This design was run with modified .lib files in place of the original ASAP7 PDK's. Gate delays, capacitances and power were changed (see the excerpt below), so these are not the results of the original ASAP7. The PDK's .lef, .gds and wire RC files are unchanged.

--- config.mk ---
export PLATFORM = asap7
export DESIGN_NAME = cic_decimator
export DESIGN_NICKNAME = d
export VERILOG_FILES = /design/src/rtl/cic_pkg.sv /design/src/rtl/cic_integrator_stage.sv /design/src/rtl/cic_decimator.sv
export SDC_FILE = /design/constraint.sdc
export NUM_CORES = 1
export LEC_CHECK = 0
export ABC_AREA = 1
export ABC_CLOCK_PERIOD_IN_PS = 990
export BC_NLDM_LIB_FILES = /design/modified/asap7sc7p5t_AO_RVT_FF_nldm_211120.lib /design/modified/asap7sc7p5t_INVBUF_RVT_FF_nldm_220122.lib /design/modified/asap7sc7p5t_OA_RVT_FF_nldm_211120.lib /design/modified/asap7sc7p5t_SIMPLE_RVT_FF_nldm_211120.lib /design/modified/asap7sc7p5t_SEQ_RVT_FF_nldm_220123.lib
export BUFFER_PORTS_ARGS = -buffer_cell BUFx4_ASAP7_75t_R
export CAP_MARGIN = 20
export CORE_UTILIZATION = 33
export CORNER = BC
export CTS_CLUSTER_SIZE = 30
export DETAILED_ROUTE_END_ITERATION = 10
export HOLD_SLACK_MARGIN = 3.0
export PLACE_DENSITY = 0.58
export SLEW_MARGIN = 20
export SYNTH_ARGS = -nofsm -noshare
export SYNTH_HDL_FRONTEND = slang
export SYNTH_SLANG_ARGS = --single-unit
--- constraint.sdc ---
# times in ps, capacitances in fF
create_clock -name clk_i -period 990 [get_ports clk_i]
set_clock_uncertainty 20 [all_clocks]
set_input_delay 49.5 -clock clk_i [delete_from_list [all_inputs] [get_ports clk_i]]
set_output_delay 49.5 -clock clk_i [all_outputs]
set_load 0.5 [all_outputs]
--- src/rtl/cic_pkg.sv ---
// Shared width derivation and rounding-mode constants for the CIC decimator.
package cic_pkg;

    localparam int unsigned ROUND_TRUNC   = 0;
    localparam int unsigned ROUND_HALF_UP = 1;

    // Smallest b such that 2**b >= value.
    function automatic int unsigned clog2(input int unsigned value);
        int unsigned res;
        res = 0;
        for (int unsigned i = 0; i < 32; i++) begin
            if ((64'(1) << i) < 64'(value)) begin
                res = i + 1;
            end
        end
        return res;
    endfunction

    // Accumulator width that holds the worst-case growth R_MAX**ORDER.
    function automatic int unsigned acc_width(input int unsigned data_w,
                                              input int unsigned order,
                                              input int unsigned r_max);
        return data_w + order * clog2(r_max);
    endfunction

    // Right shift applied to the comb result; zero or negative means sign-extend.
    function automatic int out_shift(input int unsigned acc_w, input int unsigned out_w);
        return int'(acc_w) - int'(out_w);
    endfunction

endpackage

--- src/rtl/cic_integrator_stage.sv ---
// One CIC integrator: a modular accumulator that adds add_i on each enabled cycle.
module cic_integrator_stage
    import cic_pkg::*;
#(
    parameter int unsigned W = 15
) (
    input  logic         clk_i,
    input  logic         rst_i,
    input  logic         en_i,
    input  logic [W-1:0] add_i,
    output logic [W-1:0] acc_o
);

    logic [W-1:0] acc_q;
    logic [W-1:0] acc_d;

    // Wrap-around is intended; the combs cancel it.
    always_comb begin
        acc_d = acc_q;
        if (en_i) begin
            acc_d = acc_q + add_i;
        end
    end

    always_ff @(posedge clk_i) begin
        if (rst_i) begin
            acc_q <= '0;
        end else begin
            acc_q <= acc_d;
        end
    end

    assign acc_o = acc_q;

endmodule

--- src/rtl/cic_decimator.sv ---
// Single-clock CIC decimator: ORDER integrators, run-time decimate-by-R, ORDER combs,
// then truncating or rounding/saturating output scaling.
module cic_decimator
    import cic_pkg::*;
#(
    parameter  int unsigned DATA_WIDTH = 9,
    parameter  int unsigned OUT_WIDTH  = 9,
    parameter  int unsigned ORDER      = 3,
    parameter  int unsigned R_MAX      = 4,
    parameter  int unsigned ROUND      = 0,
    localparam int unsigned ACC_W      = acc_width(DATA_WIDTH, ORDER, R_MAX),
    localparam int unsigned RATE_W     = clog2(R_MAX + 1)
) (
    input  logic                         clk_i,
    input  logic                         rst_i,
    input  logic                         ena_i,
    input  logic signed [DATA_WIDTH-1:0] data_i,
    input  logic [RATE_W-1:0]            rate_i,
    output logic signed [OUT_WIDTH-1:0]  data_o,
    output logic                         valid_o
);

    localparam int SHIFT = out_shift(ACC_W, OUT_WIDTH);

    logic [ACC_W-1:0]     int_w [ORDER+1];
    logic [RATE_W-1:0]    rate_san_w;
    logic [RATE_W-1:0]    cnt_q, cnt_d;
    logic [RATE_W-1:0]    rate_q, rate_d;
    logic                 strobe_q, strobe_d;
    logic [ACC_W-1:0]     dly_q [ORDER];
    logic [ACC_W-1:0]     dly_d [ORDER];
    logic [ACC_W-1:0]     comb_w;
    logic [OUT_WIDTH-1:0] scaled_w;
    logic [OUT_WIDTH-1:0] data_q, data_d;
    logic                 valid_q, valid_d;

    // Integrator pipeline: stage k accumulates the registered output of stage k-1.
    assign int_w[0] = ACC_W'(data_i);

    for (genvar k = 1; k <= ORDER; k++) begin : g_int
        cic_integrator_stage #(
            .W (ACC_W)
        ) u_int (
            .clk_i (clk_i),
            .rst_i (rst_i),
            .en_i  (ena_i),
            .add_i (int_w[k-1]),
            .acc_o (int_w[k])
        );
    end

    // Unsupported ratios fall back to the maximum.
    always_comb begin
        rate_san_w = rate_i;
        if (rate_i < RATE_W'(2) || rate_i > RATE_W'(R_MAX)) begin
            rate_san_w = RATE_W'(R_MAX);
        end
    end

    // Frame counter; the ratio is re-latched only at the frame boundary.
    always_comb begin
        cnt_d    = cnt_q;
        rate_d   = rate_q;
        strobe_d = 1'b0;
        if (ena_i) begin
            if (cnt_q == rate_q - RATE_W'(1)) begin
                cnt_d    = '0;
                strobe_d = 1'b1;
                rate_d   = rate_san_w;
            end else begin
                cnt_d = cnt_q + RATE_W'(1);
            end
        end
    end

    always_comb begin : comb_chain
        logic [ACC_W-1:0] acc;
        acc = int_w[ORDER];
        for (int k = 0; k < ORDER; k++) begin
            dly_d[k] = acc;
            acc      = acc - dly_q[k];
        end
        comb_w = acc;
    end

    if (SHIFT <= 0) begin : g_ext
        assign scaled_w = OUT_WIDTH'($signed(comb_w));
    end else if (ROUND == ROUND_HALF_UP) begin : g_round
        localparam int unsigned   TOP_W = ACC_W - OUT_WIDTH + 2;
        localparam logic [ACC_W:0] HALF = (ACC_W + 1)'(1) << (SHIFT - 1);

        logic [ACC_W:0]        rnd_w;
        logic signed [ACC_W:0] sh_w;
        logic [TOP_W-1:0]      top_w;

        // One guard bit keeps the +half from overflowing before the shift.
        assign rnd_w = {comb_w[ACC_W-1], comb_w} + HALF;
        assign sh_w  = $signed(rnd_w) >>> SHIFT;
        assign top_w = sh_w[ACC_W:OUT_WIDTH-1];

        always_comb begin
            scaled_w = sh_w[OUT_WIDTH-1:0];
            if (top_w != '0 && top_w != '1) begin
                scaled_w = sh_w[ACC_W] ? {1'b1, {(OUT_WIDTH-1){1'b0}}}
                                       : {1'b0, {(OUT_WIDTH-1){1'b1}}};
            end
        end
    end else begin : g_trunc
        assign scaled_w = OUT_WIDTH'($signed(comb_w) >>> SHIFT);
    end

    always_comb begin
        data_d  = data_q;
        valid_d = strobe_q;
        if (strobe_q) begin
            data_d = scaled_w;
        end
    end

    always_ff @(posedge clk_i) begin
        if (rst_i) begin
            cnt_q    <= '0;
            rate_q   <= rate_san_w;
            strobe_q <= 1'b0;
            for (int k = 0; k < ORDER; k++) begin
                dly_q[k] <= '0;
            end
            data_q   <= '0;
            valid_q  <= 1'b0;
        end else begin
            cnt_q    <= cnt_d;
            rate_q   <= rate_d;
            strobe_q <= strobe_d;
            if (strobe_q) begin
                for (int k = 0; k < ORDER; k++) begin
                    dly_q[k] <= dly_d[k];
                end
            end
            data_q   <= data_d;
            valid_q  <= valid_d;
        end
    end

    assign data_o  = data_q;
    assign valid_o = valid_q;

endmodule

--- asap7_excerpts/config.mk ---
# Excerpt of asap7/config.mk
# A value set with ?= is a default, which the design's own settings replace.
export DONT_USE_CELLS          = *x1p*_ASAP7* *xp*_ASAP7*
export DONT_USE_CELLS          += SDF* ICG*
export IO_PLACER_H             ?= M4
export IO_PLACER_V             ?= M5
export PLACE_DENSITY ?= 0.60
export MIN_ROUTING_LAYER       ?= M2
export MIN_CLK_ROUTING_LAYER   ?= M4
export MAX_ROUTING_LAYER       ?= M7
--- asap7_excerpts/tech.lef ---
# Excerpt of asap7/lef/asap7_tech_1x_201209.lef
LAYER M1
  TYPE ROUTING ;
  DIRECTION VERTICAL ;
  PITCH 0.036 ;
  WIDTH 0.018 ;
END M1
LAYER M2
  TYPE ROUTING ;
  DIRECTION HORIZONTAL ;
  WIDTH 0.018 ;
  PITCH 0.045 0.036 ;
END M2
LAYER M3
  TYPE ROUTING ;
  DIRECTION VERTICAL ;
  PITCH 0.036 ;
  WIDTH 0.018 ;
END M3
LAYER M4
  TYPE ROUTING ;
  DIRECTION HORIZONTAL ;
  PITCH 0.048 ;
  WIDTH 0.024 ;
END M4
LAYER M5
  TYPE ROUTING ;
  DIRECTION VERTICAL ;
  PITCH 0.048 ;
  WIDTH 0.024 ;
END M5
LAYER M6
  TYPE ROUTING ;
  DIRECTION HORIZONTAL ;
  PITCH 0.064 ;
  WIDTH 0.032 ;
END M6
LAYER M7
  TYPE ROUTING ;
  DIRECTION VERTICAL ;
  PITCH 0.064 ;
  WIDTH 0.032 ;
  TYPE ROUTING ;
  DIRECTION VERTICAL ;
END M7
# Excerpt of asap7/lef/asap7sc7p5t_28_R_1x_220121a.lef
SITE asap7sc7p5t
  CLASS CORE ;
  SIZE 0.054 BY 0.270 ;
END asap7sc7p5t
--- asap7_excerpts/setRC.tcl ---
# Excerpt of asap7/setRC.tcl
# kohm/um and fF/um, for estimates until the routed wires are extracted.
set_layer_rc -layer M2 -resistance 4.62311E-02 -capacitance 1.84542E-01
set_layer_rc -layer M3 -resistance 3.63251E-02 -capacitance 1.53955E-01
set_layer_rc -layer M4 -resistance 2.03083E-02 -capacitance 1.89434E-01
set_layer_rc -layer M5 -resistance 1.93005E-02 -capacitance 1.71593E-01
set_layer_rc -layer M6 -resistance 1.18619E-02 -capacitance 1.76146E-01
set_layer_rc -layer M7 -resistance 1.25311E-02 -capacitance 1.47030E-01
set_wire_rc -signal -resistance 3.23151E-02 -capacitance 1.73323E-01
set_wire_rc -clock -resistance 5.13971E-02 -capacitance 1.44549E-01
--- asap7_excerpts/modified/cells.lib ---
/* modified .lib (not the original values) */
/* An excerpt, not the whole library; the values are the modified ones that the flow read. It holds,
   for a selection of cell families, the type with the most instances after synthesis of the first
   run. Some cells of the worst setup path after layout of the first run are included. Delay tables
   are given for some arcs of that path, cut to the rows and columns near its slews and loads. Where
   several tables fit an arc's edges, the slowest sets its delay; tables that set no delay on this
   path are left out. Further tables are examples, with their first few index points only. Units and
   nominal conditions, the same in each file, are given once. Other cells, attributes and tables are
   omitted. */
/* /design/modified/asap7sc7p5t_AO_RVT_FF_nldm_211120.lib (modified) */
library (asap7sc7p5t_AO_RVT_FF_nldm_211120) {
  delay_model : table_lookup;
  capacitive_load_unit (1,ff);
  leakage_power_unit : "1pW";
  time_unit : "1ps";
  voltage_unit : "1V";
  input_threshold_pct_fall : 50;
  input_threshold_pct_rise : 50;
  nom_voltage : 0.77;
  output_threshold_pct_fall : 50;
  output_threshold_pct_rise : 50;
  slew_lower_threshold_pct_fall : 10;
  slew_lower_threshold_pct_rise : 10;
  slew_upper_threshold_pct_fall : 90;
  slew_upper_threshold_pct_rise : 90;
  lu_table_template (delay_template_7x7_x1) {
    variable_1 : input_net_transition;
    variable_2 : total_output_net_capacitance;
  }
  cell (AO21x1_ASAP7_75t_R) {
    area : 0.08748;
    leakage_power () {
      value : 67.2524;
    }
    pin (Y) {
      direction : output;
      function : "(A1 * A2) + (B)";
      timing () {
        related_pin : "A1";
        timing_sense : positive_unate;
        timing_type : combinational;
        cell_rise (delay_template_7x7_x1) {
          index_1 ("5, 10, 20");
          index_2 ("0.72, 1.44, 2.88");
          values ( \
            "23.7496, 28.1309, 35.9785", \
            "25.4407, 29.8291, 37.6663", \
            "28.2405, 32.7093, 40.6298" \
          );
        }
      }
    }
    pin (A1) {
      direction : input;
      capacitance : 0.632408;
    }
    pin (A2) {
      direction : input;
      capacitance : 0.646856;
    }
    pin (B) {
      direction : input;
      capacitance : 0.647152;
    }
  }
}
/* /design/modified/asap7sc7p5t_INVBUF_RVT_FF_nldm_220122.lib (modified) */
library (asap7sc7p5t_INVBUF_RVT_FF_nldm_211120) {
  lu_table_template (delay_template_7x7_x1) {
    variable_1 : input_net_transition;
    variable_2 : total_output_net_capacitance;
  }
  power_lut_template (power_template_7x7_x1) {
    variable_1 : input_transition_time;
    variable_2 : total_output_net_capacitance;
  }
  cell (BUFx2_ASAP7_75t_R) {
    area : 0.0729;
    leakage_power () {
      value : 75.6714;
    }
    pin (Y) {
      direction : output;
      function : "A";
      timing () {
        related_pin : "A";
        timing_sense : positive_unate;
        timing_type : combinational;
        cell_rise (delay_template_7x7_x1) {
          index_1 ("5, 10, 20");
          index_2 ("1.44, 2.88");
          values ( \
            "19.8911, 23.476", \
            "22.2812, 25.8569", \
            "26.5169, 30.0703" \
          );
        }
      }
    }
    pin (A) {
      direction : input;
      capacitance : 0.467404;
    }
  }
  cell (INVx1_ASAP7_75t_R) {
    area : 0.04374;
    leakage_power () {
      value : 36.204;
    }
    pin (Y) {
      direction : output;
      function : "!A";
      timing () {
        related_pin : "A";
        timing_sense : negative_unate;
        timing_type : combinational;
        cell_rise (delay_template_7x7_x1) {
          index_1 ("20, 40, 80, 160, 320");
          index_2 ("0.72, 1.44, 2.88, 5.76");
          values ( \
            "8.94693, 11.9012, 16.5565, 24.3882", \
            "11.9301, 15.8478, 22.0839, 31.5269", \
            "16.0349, 21.4139, 29.7268, 42.4394", \
            "22.0141, 29.1545, 40.2305, 57.5766", \
            "31.0067, 40.4208, 55.3095, 78.2017" \
          );
        }
      }
      internal_power () {
        related_pin : "A";
        rise_power (power_template_7x7_x1) {
          index_1 ("5, 10, 20");
          index_2 ("0.72, 1.44");
          values ( \
            "0.107719, 0.11094", \
            "0.103715, 0.105653", \
            "0.105113, 0.105871" \
          );
        }
      }
    }
    pin (A) {
      direction : input;
      capacitance : 0.608507;
    }
  }
}
/* /design/modified/asap7sc7p5t_OA_RVT_FF_nldm_211120.lib (modified) */
library (asap7sc7p5t_OA_RVT_FF_nldm_211120) {
  lu_table_template (delay_template_7x7_x1) {
    variable_1 : input_net_transition;
    variable_2 : total_output_net_capacitance;
  }
  power_lut_template (power_template_7x7_x1) {
    variable_1 : input_transition_time;
    variable_2 : total_output_net_capacitance;
  }
  cell (OAI21x1_ASAP7_75t_R) {
    area : 0.11664;
    leakage_power () {
      value : 96.1533;
    }
    pin (Y) {
      direction : output;
      function : "(!A1 * !A2) + (!B)";
      timing () {
        related_pin : "A2";
        timing_sense : negative_unate;
        timing_type : combinational;
        cell_rise (delay_template_7x7_x1) {
          index_1 ("20, 40");
          index_2 ("2.88, 5.76, 11.52");
          values ( \
            "19.8344, 28.541, 45.7962", \
            "24.2767, 33.9769, 51.2809" \
          );
        }
      }
      internal_power () {
        related_pin : "B";
        when : "(!A1 * A2)";
        rise_power (power_template_7x7_x1) {
          index_1 ("5, 10, 20");
          index_2 ("0.72, 1.44, 2.88");
          values ( \
            "0.484197, 0.49356, 0.506582", \
            "0.472981, 0.47863, 0.490567", \
            "0.473115, 0.477402, 0.481869" \
          );
        }
      }
    }
    pin (A1) {
      direction : input;
      capacitance : 1.05333;
    }
    pin (A2) {
      direction : input;
      capacitance : 0.917082;
    }
    pin (B) {
      direction : input;
      capacitance : 1.17206;
    }
  }
}
/* /design/modified/asap7sc7p5t_SIMPLE_RVT_FF_nldm_211120.lib (modified) */
library (asap7sc7p5t_SIMPLE_RVT_FF_nldm_250407) {
  lu_table_template (delay_template_7x7) {
    variable_1 : input_net_transition;
    variable_2 : total_output_net_capacitance;
  }
  cell (AND3x1_ASAP7_75t_R) {
    area : 0.08748;
    cell_leakage_power : 43.848;
    leakage_power () {
      value : 43.848;
    }
    pin (Y) {
      direction : output;
      function : "(A * B * C)";
      timing () {
        related_pin : "A";
        timing_sense : positive_unate;
        timing_type : combinational;
        cell_rise (delay_template_7x7) {
          index_1 ("5, 10");
          index_2 ("0.72, 1.44, 2.88");
          values ( \
            "31.7481, 36.908, 45.7188", \
            "34.2791, 39.4103, 48.2075" \
          );
        }
      }
    }
    pin (A) {
      direction : input;
      capacitance : 0.614123;
    }
    pin (B) {
      direction : input;
      capacitance : 0.5757;
    }
    pin (C) {
      direction : input;
      capacitance : 0.606692;
    }
  }
  cell (FAx1_ASAP7_75t_R) {
    area : 0.20412;
    cell_leakage_power : 138.159;
    leakage_power () {
      value : 138.159;
    }
    pin (CON) {
      direction : output;
      function : "(!A * !B) + (!A * !CI) + (!B * !CI)";
    }
    pin (SN) {
      direction : output;
      function : "(A * B * !CI) + (A * !B * CI) + (!A * B * CI) + (!A * !B * !CI)";
      timing () {
        related_pin : "CI";
        timing_sense : positive_unate;
        timing_type : combinational;
        when : "(!A * B)";
        cell_fall (delay_template_7x7) {
          index_1 ("5, 10, 20, 40, 80");
          index_2 ("0.72, 1.44, 2.88");
          values ( \
            "48.3024, 65.108, 98.2597", \
            "50.8539, 67.7549, 101.021", \
            "56.168, 73.241, 106.643", \
            "65.7756, 83.9126, 118.021", \
            "79.8709, 100.972, 138.779" \
          );
        }
      }
      timing () {
        related_pin : "CI";
        timing_sense : non_unate;
        timing_type : combinational;
        cell_fall (delay_template_7x7) {
          index_1 ("5, 10, 20, 40");
          index_2 ("1.44, 2.88");
          values ( \
            "65.108, 98.2597", \
            "67.7549, 101.021", \
            "73.241, 106.643", \
            "83.9126, 118.021" \
          );
        }
      }
    }
    pin (A) {
      direction : input;
      capacitance : 1.71636;
    }
    pin (B) {
      direction : input;
      capacitance : 1.88326;
    }
    pin (CI) {
      direction : input;
      capacitance : 1.38708;
    }
  }
  cell (NAND2x1_ASAP7_75t_R) {
    area : 0.08748;
    cell_leakage_power : 95.6599;
    leakage_power () {
      value : 95.6599;
    }
    pin (Y) {
      direction : output;
      function : "(!A) + (!B)";
      timing () {
        related_pin : "A";
        timing_sense : negative_unate;
        timing_type : combinational;
        cell_rise (delay_template_7x7) {
          index_1 ("20, 40, 80, 160");
          index_2 ("0.72, 1.44, 2.88");
          values ( \
            "19.5479, 23.3585, 29.8348", \
            "26.2231, 31.1204, 39.5587", \
            "35.9771, 42.4008, 53.5148", \
            "50.7614, 59.2868, 73.9186" \
          );
        }
      }
    }
    pin (A) {
      direction : input;
      capacitance : 0.981872;
    }
    pin (B) {
      direction : input;
      capacitance : 0.9833;
    }
  }
  cell (NOR2x1_ASAP7_75t_R) {
    area : 0.08748;
    cell_leakage_power : 37.157;
    leakage_power () {
      value : 37.157;
    }
    pin (Y) {
      direction : output;
      function : "(!A * !B)";
    }
    pin (A) {
      direction : input;
      capacitance : 0.860658;
    }
    pin (B) {
      direction : input;
      capacitance : 0.87231;
    }
  }
  cell (NOR3x1_ASAP7_75t_R) {
    area : 0.16038;
    pin (Y) {
      direction : output;
      function : "(!A * !B * !C)";
      timing () {
        related_pin : "A";
        timing_sense : negative_unate;
        timing_type : combinational;
        cell_fall (delay_template_7x7) {
          index_1 ("20, 40");
          index_2 ("0.72, 1.44, 2.88");
          values ( \
            "14.7524, 18.4927, 24.5864", \
            "18.5938, 23.4142, 31.322" \
          );
        }
      }
    }
    pin (A) {
      direction : input;
      capacitance : 1.13383;
    }
    pin (B) {
      direction : input;
      capacitance : 1.10323;
    }
    pin (C) {
      direction : input;
      capacitance : 1.07219;
    }
  }
  cell (OR2x2_ASAP7_75t_R) {
    area : 0.08748;
    cell_leakage_power : 138.839;
    leakage_power () {
      value : 138.839;
    }
    pin (Y) {
      direction : output;
      function : "(A) + (B)";
      timing () {
        related_pin : "A";
        timing_sense : positive_unate;
        timing_type : combinational;
        cell_rise (delay_template_7x7) {
          index_1 ("5, 10, 20");
          index_2 ("1.44, 2.88");
          values ( \
            "25.7107, 29.9502", \
            "28.5199, 32.7485", \
            "33.8146, 38.043" \
          );
        }
      }
    }
    pin (A) {
      direction : input;
      capacitance : 0.447813;
    }
    pin (B) {
      direction : input;
      capacitance : 0.446193;
    }
  }
  cell (XNOR2x2_ASAP7_75t_R) {
    area : 0.16038;
    cell_leakage_power : 169.802;
    leakage_power () {
      value : 169.802;
    }
    pin (Y) {
      direction : output;
      function : "(A * B) + (!A * !B)";
      timing () {
        related_pin : "A";
        timing_sense : non_unate;
        timing_type : combinational;
        cell_rise (delay_template_7x7) {
          index_1 ("5, 10");
          index_2 ("1.44, 2.88, 5.76");
          values ( \
            "38.9824, 43.2451, 50.8982", \
            "41.1545, 45.4274, 53.0728" \
          );
        }
      }
    }
    pin (A) {
      direction : input;
      capacitance : 0.800858;
    }
    pin (B) {
      direction : input;
      capacitance : 0.750612;
    }
  }
}
/* /design/modified/asap7sc7p5t_SEQ_RVT_FF_nldm_220123.lib (modified) */
library (asap7sc7p5t_SEQ_RVT_FF_nldm_220123) {
  lu_table_template (delay_template_7x7) {
    variable_1 : input_net_transition;
    variable_2 : total_output_net_capacitance;
  }
  power_lut_template (passive_power_template_7x1) {
    variable_1 : input_transition_time;
  }
  cell (DFFHQNx1_ASAP7_75t_R) {
    area : 0.2916;
    leakage_power () {
      value : 110.01;
    }
    pin (QN) {
      direction : output;
      function : "IQN";
      timing () {
        related_pin : "CLK";
        timing_sense : non_unate;
        timing_type : rising_edge;
        cell_fall (delay_template_7x7) {
          index_1 ("20, 40, 80");
          index_2 ("2.88, 5.76, 11.52");
          values ( \
            "85.6552, 102.227, 129.89", \
            "92.9854, 109.557, 137.201", \
            "102.655, 119.241, 146.854" \
          );
        }
      }
    }
    pin (CLK) {
      direction : input;
      capacitance : 0.381067;
      internal_power () {
        when : "(!D * !QN)";
        fall_power (passive_power_template_7x1) {
          index_1 ("5, 10, 20");
          values ( \
            "0.525555, 0.521313, 0.517537" \
          );
        }
      }
    }
    pin (D) {
      direction : input;
      capacitance : 0.453585;
    }
    ff (IQN,IQNN) {
      clocked_on : "CLK";
      next_state : "!D";
    }
  }
}
The following results are with the modified .lib, not the original.
Use of the excerpt's cells after synthesis of the first run
Cells by type
  INVx1: count 297, area 12.991 sq um
  OAI21x1: count 162, area 18.896 sq um
  NOR2x1: count 133, area 11.635 sq um
  DFFHQNx1: count 107, area 31.201 sq um
  NAND2x1: count 86, area 7.523 sq um
  AO21x1: count 61, area 5.336 sq um
  BUFx2: count 50, area 3.645 sq um
  XNOR2x2: count 35, area 5.613 sq um
  FAx1: count 19, area 3.878 sq um
  AND3x1: count 11, area 0.962 sq um
  NOR3x1: count 5, area 0.802 sq um
  OR2x2: count 3, area 0.262 sq um
  other types (21): count 223, area 27.542 sq um
  total: count 1192, area 130.287 sq um

Cell delays on the worst setup path of the routed design of the first run
With extracted wires. A load is pins plus wire; the timer also models wire resistance, so a delay can differ from the table's value at that load.
Launch
  path type: register to register
  launch clock arrival: 79.9 ps
Arcs
  DFFHQNx1: pins CLK -> QN, transitions rise -> fall, input wire delay 0.0 ps, input transition 35.5 ps, fanout 4, load capacitance 3.70 fF, arc delay 95.9 ps
  NAND2x1: pins A -> Y, transitions fall -> rise, input wire delay 0.1 ps, input transition 54.9 ps, fanout 2, load capacitance 1.55 fF, arc delay 36.0 ps
  INVx1: pins A -> Y, transitions rise -> fall, input wire delay 0.1 ps, input transition 38.7 ps, fanout 1, load capacitance 1.43 fF, arc delay 13.1 ps
  FAx1: pins CI -> SN, transitions fall -> fall, input wire delay 0.0 ps, input transition 16.3 ps, fanout 3, load capacitance 2.39 fF, arc delay 92.5 ps
  INVx1: pins A -> Y, transitions fall -> rise, input wire delay 0.4 ps, input transition 95.4 ps, fanout 2, load capacitance 2.68 fF, arc delay 30.4 ps
  FAx1: pins A -> CON, transitions rise -> fall, input wire delay 0.2 ps, input transition 38.0 ps, fanout 1, load capacitance 0.64 fF, arc delay 30.0 ps
  INVx1: pins A -> Y, transitions fall -> rise, input wire delay 0.0 ps, input transition 39.5 ps, fanout 1, load capacitance 1.45 fF, arc delay 15.8 ps
  FAx1: pins CI -> CON, transitions rise -> fall, input wire delay 0.1 ps, input transition 19.1 ps, fanout 1, load capacitance 0.63 fF, arc delay 27.0 ps
  INVx1: pins A -> Y, transitions fall -> rise, input wire delay 0.0 ps, input transition 39.6 ps, fanout 2, load capacitance 2.53 fF, arc delay 20.4 ps
  FAx1: pins CI -> SN, transitions rise -> fall, input wire delay 0.1 ps, input transition 25.6 ps, fanout 3, load capacitance 2.51 fF, arc delay 100.6 ps
  NAND2x1: pins A -> Y, transitions fall -> rise, input wire delay 0.3 ps, input transition 98.0 ps, fanout 1, load capacitance 1.27 fF, arc delay 44.6 ps
  OAI21x1: pins B -> Y, transitions rise -> fall, input wire delay 0.1 ps, input transition 46.4 ps, fanout 2, load capacitance 2.03 fF, arc delay 20.4 ps
  NAND2x1: pins B -> Y, transitions fall -> rise, input wire delay 0.2 ps, input transition 25.3 ps, fanout 1, load capacitance 1.31 fF, arc delay 21.2 ps
  OAI21x1: pins B -> Y, transitions rise -> fall, input wire delay 0.2 ps, input transition 34.1 ps, fanout 2, load capacitance 1.96 fF, arc delay 18.2 ps
  NAND2x1: pins B -> Y, transitions fall -> rise, input wire delay 0.1 ps, input transition 22.3 ps, fanout 1, load capacitance 1.26 fF, arc delay 19.9 ps
  OAI21x1: pins B -> Y, transitions rise -> fall, input wire delay 0.1 ps, input transition 33.6 ps, fanout 2, load capacitance 2.17 fF, arc delay 18.8 ps
  INVx1: pins A -> Y, transitions fall -> rise, input wire delay 0.2 ps, input transition 23.3 ps, fanout 1, load capacitance 0.91 fF, arc delay 10.2 ps
  NOR2x1: pins B -> Y, transitions rise -> fall, input wire delay 0.1 ps, input transition 12.0 ps, fanout 1, load capacitance 1.08 fF, arc delay 12.5 ps
  OAI21x1: pins A1 -> Y, transitions fall -> rise, input wire delay 0.1 ps, input transition 15.0 ps, fanout 3, load capacitance 2.91 fF, arc delay 19.3 ps
  NOR2x1: pins B -> Y, transitions rise -> fall, input wire delay 0.4 ps, input transition 27.8 ps, fanout 2, load capacitance 1.67 fF, arc delay 19.7 ps
  OAI21x1: pins A2 -> Y, transitions fall -> rise, input wire delay 0.2 ps, input transition 26.6 ps, fanout 4, load capacitance 4.11 fF, arc delay 25.0 ps
  NOR3x1: pins A -> Y, transitions rise -> fall, input wire delay 0.5 ps, input transition 37.3 ps, fanout 1, load capacitance 1.17 fF, arc delay 21.0 ps
  OAI21x1: pins A1 -> Y, transitions fall -> rise, input wire delay 0.1 ps, input transition 32.7 ps, fanout 2, load capacitance 2.42 fF, arc delay 23.2 ps
  OAI21x1: pins A2 -> Y, transitions rise -> fall, input wire delay 0.4 ps, input transition 29.5 ps, fanout 1, load capacitance 1.20 fF, arc delay 12.4 ps
  OAI21x1: pins A1 -> Y, transitions fall -> rise, input wire delay 0.1 ps, input transition 34.0 ps, fanout 1, load capacitance 0.51 fF, arc delay 15.6 ps
End of the path
  arrival: 848.0 ps
  data required time: 1029.4 ps
  slack: 181.4 ps

The following results are with the modified .lib, not the original.
==> summary.md, run 1 <==
| Metric | Value |
|---|---|
| N_diodes | `0` |
| Crit Path Category | `reg2reg` |
| Deepest clock path buffer count | `2` |
| Final nets | `roughly 1200` |
| Seq/Total Area, Yosys | `0.2395` |
| CTS Buf Count | `9` |
| Slowest-stage cell, CP | `FAx1` |
| Synthesized flop and latch total | `between 100 and 150` |
| Achievable frequency | `1237 MHz` |
| Worst min path class | `in2reg` |
| WL per Instance | `1.426 um` |
| Total grt overflow | `0` |
| Worst Path Arrival | `roughly 850 ps` |
| Minimum clock period | `808.6 ps` |
| Mapped Area | `130.3 um^2` |
| Inst Count DP | `roughly 1300` |
| Drc violations | `0` |
| Final core utilization | `0.3465` |
| Vias in the first global route | `7909` |
| Power, Total | `0.5056 mW` |
| PnR worst setup slack | `between 150 and 200 ps` |
| Most common cell in the netlist | `INVx1` |
| Max-cap violation count | `0` |
| Status | `finished, final reports clean` |
| CP max stage delay | `around 100 ps` |
| Avg Cell Area, Syn | `0.1093 um^2` |
| Setup TNS | `0 ps` |
| Top cells by area, synth | `DFFHQNx1 24%, OAI21x1 15%, INVx1 10%` |
| H-tree depth | `3` |
| Fillers | `around 1900` |
| Die ar. | `478.3 um^2` |
| WL final | `between 1500 and 2000 um` |
| Worst-Skew Late Latency | `80 ps` |
| Postcts setup bufs | `0` |
| Routed wire length on M4 | `57 um` |
| Initial drt markers | `roughly 130` |
| Layout cell share with drive strength beyond 1 | `0.1723` |
| Synth Instances | `1192` |
| Die height | `21.87 um` |
| Root buf cell | `BUFx4` |
| Setup Viol. Count Final | `0` |
| Worst path cell trace | `NAND2x1 > INVx1 > FAx1 > INVx1 > FAx1 > INVx1 > FAx1 > INVx1 > FAx1 > NAND2x1 > OAI21x1 > NAND2x1 > OAI21x1 > NAND2x1 > OAI21x1 > INVx1 > NOR2x1 > OAI21x1 > NOR2x1 > OAI21x1 > NOR3x1 > OAI21x1 > OAI21x1 > OAI21x1` |
| GR Util All Layers | `0.05159` |
| First-pass GRT wire length | `3377 um` |
| Number of port buffers | `24` |
| DP HPWL | `1491 um` |
| Worst EP required | `1029 ps` |
| FP Rows | `73` |
| Syn nets | `1226` |
| Max-slew violations | `0` |
| Slew @ Worst Pin | `200.6 ps` |
| Area leader, netlist | `DFFHQNx1` |
| Ys flop type | `DFFHQNx1` |
| Largest net degree at the start of global routing | `54` |
| FFs w/ async S/R, synth | `0` |
| Yosys warning total | `1` |
| Leakage | `79.01 nW` |
| Vias per cell | `6.093` |
| Synth top cells by count | `297 x INVx1, 162 x OAI21x1, 133 x NOR2x1` |
| # IOs | `25` |
| Crit Path Max Fanout | `4` |
| Synth-to-Final Area Change | `3.894%` |
| Die width | `21.87 um` |
| Core area | `390.6 um^2` |
| CTS sink cnt | `107` |
| Filler-free cell count of the finished design | `1336` |
| 1st-pass router iterations | `3` |
| Power density over cell area | `3735 nW/um^2` |
| CTS tree | `built` |
| Netlist cell types | `33` |
| Wl on M2 | `just under 900 um` |
| Final estimated routing congestion in global placement | `0.5132` |
| Total number of vias | `just over 8000` |
| Clk slew on worst S/H paths | `36 ps` |
| Critical path's most frequent cell | `OAI21x1` |
| CP Launch Type | `flop` |
| Slew margin rel. | `0.3730` |
| CP endpoint kind | `flop` |
| Pre-CTS setup slack | `184.7 ps` |
| Final instance area | `135.4 um^2` |
| M3 WL | `953 um` |
| Fin. Hold Viols | `0` |
| Placed Area | `133.1 um^2` |
| WHS | `9.305 ps` |
| Peak supply drop | `0.0009968 V` |
| Final period utilization | `0.8168` |
| Number of antenna-violating nets in the routed design | `0` |
| Share of the synthesized area in the top cell type | `0.2395` |
| Initial core utilization | `0.3335` |
| RSZ-0062 raised after global routing | `no` |
repair_timing:
item	CTS	global route
gates resized for setup	0	0
hold buffers	10	0
hold endpoints to repair	12	0
setup endpoints to repair	0	0
final cells by class:
type	instances	area (um^2)	area share
Clock inverter	6	0.5978	0.004416
Sequential cell	107	31.20	0.2305
Timing Repair Buffer	36	3.353	0.02477
Clock buffer	9	0.9185	0.006786
Tap cell	146	4.257	0.03145
Multi-Input combinational cell	706	80.31	0.5933
Inverter	326	14.73	0.1088
critical path: cells and delay by family (launching register included):
| kind | cells | cell delay [ps] |
|---|---|---|
| AOI/OAI and AO/OA | 8 | 153 |
| adders and majority gates | 4 | 250 |
| and+or+nand+nor | 7 | 175 |
| buffers and inverters | 5 | 90 |
| DFF | 1 | 96 |
cells by family after synthesis:
kind of cell,synth area share
AOI/OAI and AO/OA,0.3060
adders and majority gates,0.03178
DFF,0.2395
and+or+nand+nor,0.2022
buffers and inverters,0.1441
xor gates and xnor gates,0.07643
worst paths after layout:
kind	end	startpoint	slack [ps]	cells past startpoint
hold / removal	g_int[2].u_int.acc_o[14]	ena_i	9	6
hold reg to reg	data_o[6]	data_o[6]	45	1
setup reg to reg	data_o[8]	g_int[3].u_int.acc_o[0]	181	24
setup / recovery	data_o[8]	g_int[3].u_int.acc_o[0]	181	24
state kept, by name, summed over array words and instances (netlist names):
signal / flops
cnt_q: 3
data_o: 9
dly_q: 45
g_int.u_int.acc_o: 45
rate_q: 3
strobe_q: 1
valid_o: 1
metal layers:
layer / vias up / part of all wire / global-route usage
M7: - / 0 / 0
M6: 0 / 0 / 0
M5: 0 / 0.011 / 0.009569
M4: 13 / 0.030 / 0.01155
M3: 111 / 0.50 / 0.1077
M2: 4385 / 0.46 / 0.1208
M1: 3631 / - / -
cell usage in the layout (no fill, tap or decap), types with 11 or more instances in the layout:
cell type and instances:
INVx1 297, OAI21x1 162, NOR2x1 133, DFFHQNx1 107, NAND2x1 86, AO21x1 61, AO22x1 42, XNOR2x2 35
BUFx4 33, OAI22x1 28, INVx2 26, XOR2x2 26, FAx1 19, AOI21x1 16, OA211x2 16, NOR2x2 15
NAND2x2 12, AO32x1 12, AND3x1 11
power breakdown:
| part | switching, mW | internal, mW |
|---|---|---|
| sequential | 0.0122 | 0.127 |
| clock | 0.0511 | 0.0223 |
| combinational | 0.181 | 0.112 |
Note: power is estimated with default switching activity, not from simulation.
==> run 2, diff against run 1 <==
--- a/config.mk
+++ b/config.mk
@@ -6,7 +6,7 @@
 export NUM_CORES = 1
 export LEC_CHECK = 0
 export ABC_AREA = 1
-export ABC_CLOCK_PERIOD_IN_PS = 990
+export ABC_CLOCK_PERIOD_IN_PS = 770
 export BC_NLDM_LIB_FILES = /design/modified/asap7sc7p5t_AO_RVT_FF_nldm_211120.lib /design/modified/asap7sc7p5t_INVBUF_RVT_FF_nldm_220122.lib /design/modified/asap7sc7p5t_OA_RVT_FF_nldm_211120.lib /design/modified/asap7sc7p5t_SIMPLE_RVT_FF_nldm_211120.lib /design/modified/asap7sc7p5t_SEQ_RVT_FF_nldm_220123.lib
 export BUFFER_PORTS_ARGS = -buffer_cell BUFx4_ASAP7_75t_R
 export CAP_MARGIN = 20
==> constraint.sdc (replaced) <==
# times in ps, capacitances in fF
create_clock -name clk_i -period 770 [get_ports clk_i]
set_clock_uncertainty 20 [all_clocks]
set_input_delay 38.5 -clock clk_i [delete_from_list [all_inputs] [get_ports clk_i]]
set_output_delay 38.5 -clock clk_i [all_outputs]
set_load 0.5 [all_outputs]
The following results are with the modified .lib, not the original.
==> run 2 against run 1 <==
Sequential share of layout area fell by 0.26 points. Utilization rose by 0.39 points. Flip-flop and latch count did not move. Design area rose by 1.1%. Maximum frequency rose by 10%. Sequential power rose by 29%. Final cell count rose by 1.2%. Register-to-register slack got worse by 150 ps. Non-clock buffer count rose by 15. Critical path type unchanged. Largest cell class unchanged.
==> summary.md, run 2 (synthesis gave the netlist of run 1 again) <==
| Metric | Value |
|---|---|
| Status | `finished, final reports clean` |
| Synth-to-Final Area Change | `5.058%` |
| CTS sink cnt | `107 (unchanged)` |
| Die height | `21.87 um (unchanged)` |
| Sequential power share | `0.270 (-0.005)` |
| Final instance area | `136.9 um^2 (+1.1%)` |
| Vias in the first global route | `7892 (-0.21%)` |
| Worst-Skew Late Latency | `80 ps (about the same)` |
| Crit Path Category | `reg2reg` |
| GR Util All Layers | `0.05194 (+0.0003536)` |
| CP Launch Type | `flop` |
| WL final | `1922 um (+0.89%)` |
| Final nets | `1235 (+1.2%)` |
| Achievable frequency | `1362 MHz (+10%)` |
| Multi-input logic area | `80.42 um^2 (+0.15%)` |
| Total number of vias | `8195 (+0.68%)` |
| Slew margin rel. | `0.3173 (-0.05572)` |
| Largest net degree at the start of global routing | `66 (+22%)` |
| Initial core utilization | `0.3335 (unchanged)` |
| Final core utilization | `0.3504 (+0.003882)` |
| Power density over cell area | `4836 nW/um^2 (+29%)` |
| Number of antenna-violating nets in the routed design | `0 (unchanged)` |
| Sequential standard cell area | `31.20 um^2 (unchanged)` |
| Worst min path class | `in2reg` |
| Slew @ Worst Pin | `218.5 ps (+17.83 ps)` |
| Most frequent cells in the layout | `297 x INVx1, 162 x OAI21x1, 132 x NOR2x1, 107 x DFFHQNx1, 85 x NAND2x1` |
| Final period utilization | `0.9537 (+0.1369)` |
| Root buf cell | `BUFx4` |
| Number of port buffers | `24 (unchanged)` |
| CP max stage delay | `90 ps (-10 ps)` |
| RSZ-0062 raised after global routing | `yes` |
| 1st-pass router iterations | `2 (-1)` |
| Worst EP required | `812 ps (-217 ps)` |
| Max-cap violation count | `0 (unchanged)` |
| Setup Viol. Count Final | `0 (unchanged)` |
| Worst Path Arrival | `776 ps (-72 ps)` |
| CTS tree | `built` |
| Die ar. | `478.3 um^2 (unchanged)` |
| CP endpoint kind | `flop` |
| Crit path buf inv count | `8 (+3)` |
| Layout cell share with drive strength beyond 1 | `0.1849 (+0.01264)` |
| WL per Instance | `1.422 um (-0.30%)` |
| H-tree depth | `3 (unchanged)` |
| Final estimated routing congestion in global placement | `0.5197 (+1.3%)` |
| Leakage | `80.56 nW (+2.0%)` |
| Critical path's most frequent cell | `OAI21x1` |
| N_diodes | `0 (unchanged)` |
| Vias per cell | `6.061 (-0.52%)` |
| Total grt overflow | `0 (unchanged)` |
| Max-slew violations | `0 (unchanged)` |
| CP top delay family | `adder cells` |
| Minimum clock period | `734.3 ps (-74.32 ps)` |
| DP HPWL | `1516 um (+1.7%)` |
| Power share of the combinational group | `0.582 (+0.003)` |
| Fillers | `1930 (+3.4%)` |
| Int Power | `0.3470 mW (+33%)` |
| Slowest-stage cell, CP | `DFFHQNx1` |
| Initial drt markers | `125 (-1.6%)` |
| Die width | `21.87 um (unchanged)` |
| # IOs | `25 (unchanged)` |
| Share of total power in the clock network | `0.148 (+0.003)` |
| CTS Buf Count | `9 (unchanged)` |
| First-pass GRT wire length | `3396 um (+0.56%)` |
| Clk slew on worst S/H paths | `32 ps (-3 ps)` |
| Placed Area | `133.3 um^2 (+0.13%)` |
| Fin. Hold Viols | `0 (unchanged)` |
| Net Sw Frac | `0.4756 (-0.008102)` |
| Net load switching power | `0.3148 mW (+29%)` |
| Drc violations | `0 (unchanged)` |
| Commonest non-fill, non-tap cell in the layout | `INVx1` |
| Crit Path Max Fanout | `4 (unchanged)` |
| Peak supply drop | `0.001198 V (+20%)` |
| Core area | `390.6 um^2 (unchanged)` |
| Deepest clock path buffer count | `2 (unchanged)` |
| FP Rows | `73 (unchanged)` |
-- run 2: cell types whose count changed in the layout (fill, tap and decap cells not counted) --
cell,before,now
BUFx3,2,14
BUFx2,10,14
BUFx8,0,1
INVx6,2,1
NAND2x1,86,85
NAND2x2,12,13
NOR2x1,133,132
NOR2x2,15,16
-- run 2: final timing paths --
kind / depth (start not counted) / from / end / slack (ps)
setup / recovery: 27 / g_int[3].u_int.acc_o[0] / data_o[7] / 36
hold / removal: 4 / data_i[4] / g_int[1].u_int.acc_o[4] / 7
setup reg to reg: 27 / g_int[3].u_int.acc_o[0] / data_o[7] / 36
hold reg to reg: 1 / data_o[6] / data_o[6] / 45
-- run 2: power groups by stage --
stage / registers (mW) / clock network (mW) / logic (mW)
6_report: 0.179 / 0.0978 / 0.385
4_1_cts: 0.179 / 0.101 / 0.382
2_1_floorplan: 0.178 / 0 / 0.360
3_5_place_dp: 0.185 / 0 / 0.380
3_3_place_gp: 0.185 / 0 / 0.376
5_1_grt: 0.180 / 0.106 / 0.411
-- run 2: repair_timing --
| action | 4_1_cts | 5_1_grt |
|---|---|---|
| gates resized for setup | 0 | 2 |
| pin swaps | 1 | 19 |
| setup buffers | 1 | 9 |
| endpoints found under the setup margin | 2 | 4 |
| endpoints found under the hold margin | 9 | 1 |
| hold buffers | 12 | 1 |
-- run 2: per-stage QoR --
step | power [mW] | std cells | TNS, ps | hold slack (ps) | setup WS (ps)
detailed placement | 0.5649 | 1313 | -20.51 | 41.71 | -10.92
global route | 0.6979 | 1352 | -30.42 | 3.059 | -12.36
finish | 0.6619 | 1352 | 0 | 7.486 | 35.69
CTS | 0.6617 | 1342 | 0 | 3.241 | 2.720
floorplan | 0.5376 | 1192 | 0 | 32.27 | 22.31
global placement | 0.5609 | 1313 | 0 | 41.70 | 1.155
-- run 2: layer usage --
metal,share of wire,track usage,wire length [um]
M6,0,0,0
M3,0.49,0.1049,946
M2,0.45,0.1253,871
M7,0,0,0
M5,0.011,0.01007,22
M4,0.042,0.01171,81
-- run 2: worst reg2reg max path: cells and delay by family (launching register included) --
family                   cells  stage delay [ps]
adder cells (fa/ha/maj)      4              205
AND/OR/NAND/NOR              7              136
buffers and inverters        8              136
flip-flops                   1               90
AO/OA/AOI/OAI                8              131
-- run 2: layout make-up --
| class | count | share of cell area |
|---|---|---|
| clock inverters | 5 | 0.003515 |
| inverters | 326 | 0.1076 |
| repair buffers | 51 | 0.03377 |
| well taps | 146 | 0.03110 |
| clock buffers | 11 | 0.008522 |
| multi-input cells | 706 | 0.5876 |
| flip-flops and latches | 107 | 0.2280 |
==> run 3, diff against run 2 <==
--- a/config.mk
+++ b/config.mk
@@ -5,7 +5,7 @@
 export SDC_FILE = /design/constraint.sdc
 export NUM_CORES = 1
 export LEC_CHECK = 0
-export ABC_AREA = 1
+export ABC_AREA = 0
 export ABC_CLOCK_PERIOD_IN_PS = 770
 export BC_NLDM_LIB_FILES = /design/modified/asap7sc7p5t_AO_RVT_FF_nldm_211120.lib /design/modified/asap7sc7p5t_INVBUF_RVT_FF_nldm_220122.lib /design/modified/asap7sc7p5t_OA_RVT_FF_nldm_211120.lib /design/modified/asap7sc7p5t_SIMPLE_RVT_FF_nldm_211120.lib /design/modified/asap7sc7p5t_SEQ_RVT_FF_nldm_220123.lib
 export BUFFER_PORTS_ARGS = -buffer_cell BUFx4_ASAP7_75t_R
The following results are with the modified .lib, not the original.
==> run 3 against run 2 <==
The run now ends with setup timing unresolved. Flip-flop and latch count unchanged. Design area decreased by 1.2%. Sequential power about the same. Critical path type unchanged.
==> summary.md, run 3 <==
| Metric | Value |
|---|---|
| CTS sink cnt | `107 (unchanged)` |
| Share of total power in the clock network | `0.149 (about the same)` |
| Crit path buf inv count | `4 (-4)` |
| Deepest clock path buffer count | `2 (unchanged)` |
| Seq/Total Area, Yosys | `0.2566 (+0.01708)` |
| FFs w/ async S/R, synth | `0 (unchanged)` |
| Power share of the combinational group | `0.596 (+0.014)` |
| Fillers | `1746 (-9.5%)` |
| Yosys warning total | `1 (unchanged)` |
| Final nets | `1079 (-13%)` |
| Ys flop type | `DFFHQNx1` |
| PnR worst setup slack | `-107.4 ps (-143.1 ps)` |
| Peak supply drop | `0.001981 V (+65%)` |
| WL final | `1869 um (-2.8%)` |
| Filler-free cell count of the finished design | `1190 (-12%)` |
| Worst EP required | `815 ps (+3 ps)` |
| Leakage | `95.43 nW (+18%)` |
| # IOs | `25 (unchanged)` |
| Avg Cell Area, Syn | `0.1250 um^2 (+14%)` |
| Slowest-stage cell, CP | `DFFHQNx1` |
| Setup Viol. Count Final | `16 (+16)` |
| Wl on M2 | `820 um (-5.9%)` |
| Most frequent cells in the layout | `128 x BUFx3, 106 x DFFHQNx1, 91 x NAND2x1, 87 x INVx1, 64 x OA211x2` |
| Initial drt markers | `145 (+16%)` |
| CP Launch Type | `flop` |
| Commonest non-fill, non-tap cell in the layout | `BUFx3` |
| Die ar. | `449.3 um^2 (-6.1%)` |
| Final instance area | `135.3 um^2 (-1.2%)` |
| Worst path cell trace | `INVx1 > AND2x4 > FAx1 > XNOR2x2 > XNOR2x2 > INVx2 > FAx1 > INVx1 > FAx1 > INVx1 > OA31x2 > OR5x1 > AO221x1 > AO211x2 > AO221x1 > AND5x1 > OR5x1 > NOR2x1 > XNOR2x2 > AO211x2 > OA211x2` |
| M3 WL | `957 um (+1.2%)` |
| Vias in the first global route | `7485 (-5.2%)` |
| WL per Instance | `1.571 um (+10%)` |
| Final period utilization | `1.140 (+0.1859)` |
| Worst min path class | `in2reg` |
| Die width | `21.20 um (-3.1%)` |
| CP top delay family | `compound AO/OA/AOI/OAI gates` |
| GR Util All Layers | `0.05227 (+0.0003213)` |
| Area leader, netlist | `DFFHQNx1` |
| H-tree depth | `3 (unchanged)` |
| Mapped Area | `121.6 um^2 (-6.7%)` |
| 1st-pass router iterations | `4 (+2)` |
| Power density over cell area | `5108 nW/um^2 (+5.6%)` |
| Layout cell share with drive strength beyond 1 | `0.5200 (+0.3351)` |
| Die height | `21.20 um (-3.1%)` |
| Placed Area | `130.2 um^2 (-2.3%)` |
| Vias per cell | `6.624 (+9.3%)` |
| Synth top cells by count | `107 x DFFHQNx1, 103 x BUFx2, 92 x INVx1, 92 x NAND2x1, 64 x OA211x2` |
| Slew @ Worst Pin | `220.7 ps (+2.238 ps)` |
| FP Rows | `70 (-4.1%)` |
| Number of antenna-violating nets in the routed design | `0 (unchanged)` |
| Final estimated routing congestion in global placement | `0.5185 (-0.23%)` |
| Crit Path Max Fanout | `3 (-1)` |
| Largest net degree at the start of global routing | `92 (+39%)` |
| Synth-to-Final Area Change | `11.25%` |
| RSZ-0062 raised after global routing | `yes` |
| Achievable frequency | `1140 MHz (-16%)` |
| Most common cell in the netlist | `DFFHQNx1` |
| Synthesized flop and latch total | `107 (unchanged)` |
| Worst-Skew Late Latency | `80 ps (about the same)` |
| Synth Instances | `973 (-18%)` |
| Total number of vias | `7882 (-3.8%)` |
| Net Sw Frac | `0.3756 (-0.09999)` |
| Top cells by area, synth | `DFFHQNx1 26%, XNOR2x2 7.5%, NAND2x1 6.6%` |
| Total grt overflow | `0 (unchanged)` |
| CTS Buf Count | `9 (unchanged)` |
| Number of port buffers | `24 (unchanged)` |
| Net load switching power | `0.2596 mW (-18%)` |
| Share of the synthesized area in the top cell type | `0.2566 (+0.01708)` |
| Violated checks | `setup timing` |
| Inst Count DP | `1141 (-13%)` |
| CP endpoint kind | `flop` |
| CTS tree | `built` |
| Minimum clock period | `877.4 ps (+143.1 ps)` |
| Power, Total | `0.6911 mW (+4.4%)` |
| Drc violations | `0 (unchanged)` |
| Max-cap violation count | `0 (unchanged)` |
| Crit Path Category | `reg2reg` |
| Int Power | `0.4314 mW (+24%)` |
| Status | `finished, violations left` |
| Core area | `362.3 um^2 (-7.2%)` |
| Netlist cell types | `44 (+33%)` |
| Routed wire length on M4 | `66 um (-19%)` |
| N_diodes | `0 (unchanged)` |
| Sequential power share | `0.255 (-0.015)` |
| CP max stage delay | `80 ps (-10 ps)` |
| Initial core utilization | `0.3357 (+0.002110)` |
| Slew margin rel. | `0.3103 (-0.006993)` |
| Syn nets | `1007 (-18%)` |
| Max-slew violations | `0 (unchanged)` |
| Clk slew on worst S/H paths | `35 ps (+2 ps)` |
| Worst Path Arrival | `922 ps (+146 ps)` |
| First-pass GRT wire length | `3227 um (-5.0%)` |
| Fin. Hold Viols | `0 (unchanged)` |
| Root buf cell | `BUFx4` |
| DP HPWL | `1377 um (-9.2%)` |
| WHS | `8.390 ps (+0.9031 ps)` |
==> run 3: stage by stage <==
| stage | setup TNS (ps) | setup slack, ps | utilization |
|---|---|---|---|
| 6_report | -897.9 | -107.4 | 0.3734 |
| 3_3_place_gp | -914.5 | -120.7 | 0.3594 |
| 2_1_floorplan | -955.8 | -150.9 | - |
| 4_1_cts | -954.2 | -110.7 | 0.3710 |
| 5_1_grt | -1339 | -137.5 | 0.3734 |
| 3_5_place_dp | -1025 | -124.6 | 0.3594 |
==> run 3: cell families (layout without fill, tap and decap cells) <==
group	count (synthesis)	count (layout)	share of synthesized area
AO/OA/AOI/OAI	215	215	0.2168
flip-flops	107	107	0.2566
adder cells (fa/ha/maj)	78	78	0.09555
AND/OR/NAND/NOR	279	279	0.2079
XOR/XNOR	93	93	0.1231
buffers and inverters	201	278	0.1001
==> run 3: repair_timing <==
item	CTS	global route
setup endpoints to repair	18	22
hold buffers	13	0
hold endpoints to repair	19	0
pin swaps	64	30
resized for setup	4	6
setup buffers	16	9
==> run 3: cell type report <==
class                           count  area [um^2]  area share
Clock buffer                       10        1.094    0.008083
Sequential cell                   107        31.23      0.2308
Multi-Input combinational cell    665        78.66      0.5814
Clock inverter                      6       0.8894    0.006574
Inverter                           93        4.155     0.03071
Timing Repair Buffer              169        15.18      0.1122
Tap cell                          140        4.082     0.03018
==> run 3: worst paths after layout <==
| check | start | end | slack [ps] | depth (start not counted) |
|---|---|---|---|---|
| worst max-delay path | dly_q[0][0] | data_o[8] | -107 | 21 |
| worst min-delay path | rate_i[2] | rate_q[0] | 8 | 5 |
| worst max register to register | dly_q[0][0] | data_o[8] | -107 | 21 |
| worst min register to register | rate_q[2] | rate_q[2] | 57 | 1 |
==> run 3: worst register-to-register path: stages (launching register included) <==
cell and delay [ps]:
DFFHQNx1 80, INVx1 14, AND2x4 33, FAx1 36, XNOR2x2 60, XNOR2x2 44, INVx2 8, FAx1 34
INVx1 15, FAx1 39, INVx1 15, OA31x2 21, OR5x1 64, AO221x1 53, AO211x2 43, AO221x1 54
AND5x1 43, OR5x1 58, NOR2x1 16, XNOR2x2 47, AO211x2 39, OA211x2 25
==> run 3: per-layer routing <==
layer / GRT usage / vias to the layer above / part of all wire
M1: - / 3346 / -
M2: 0.1182 / 4376 / 0.44
M3: 0.1108 / 138 / 0.51
M4: 0.01304 / 22 / 0.035
M5: 0.01018 / 0 / 0.013
M6: 0 / 0 / 0
M7: 0 / - / 0
==> run 3: power by group through the flow <==
stage          Combinational, mW  Sequential, mW  Clock [mW]
2_1_floorplan              0.317           0.175           0
3_3_place_gp               0.399           0.182           0
3_5_place_dp               0.403           0.182           0
4_1_cts                    0.407           0.176       0.106
5_1_grt                    0.433           0.177       0.112
6_report                   0.412           0.176       0.103
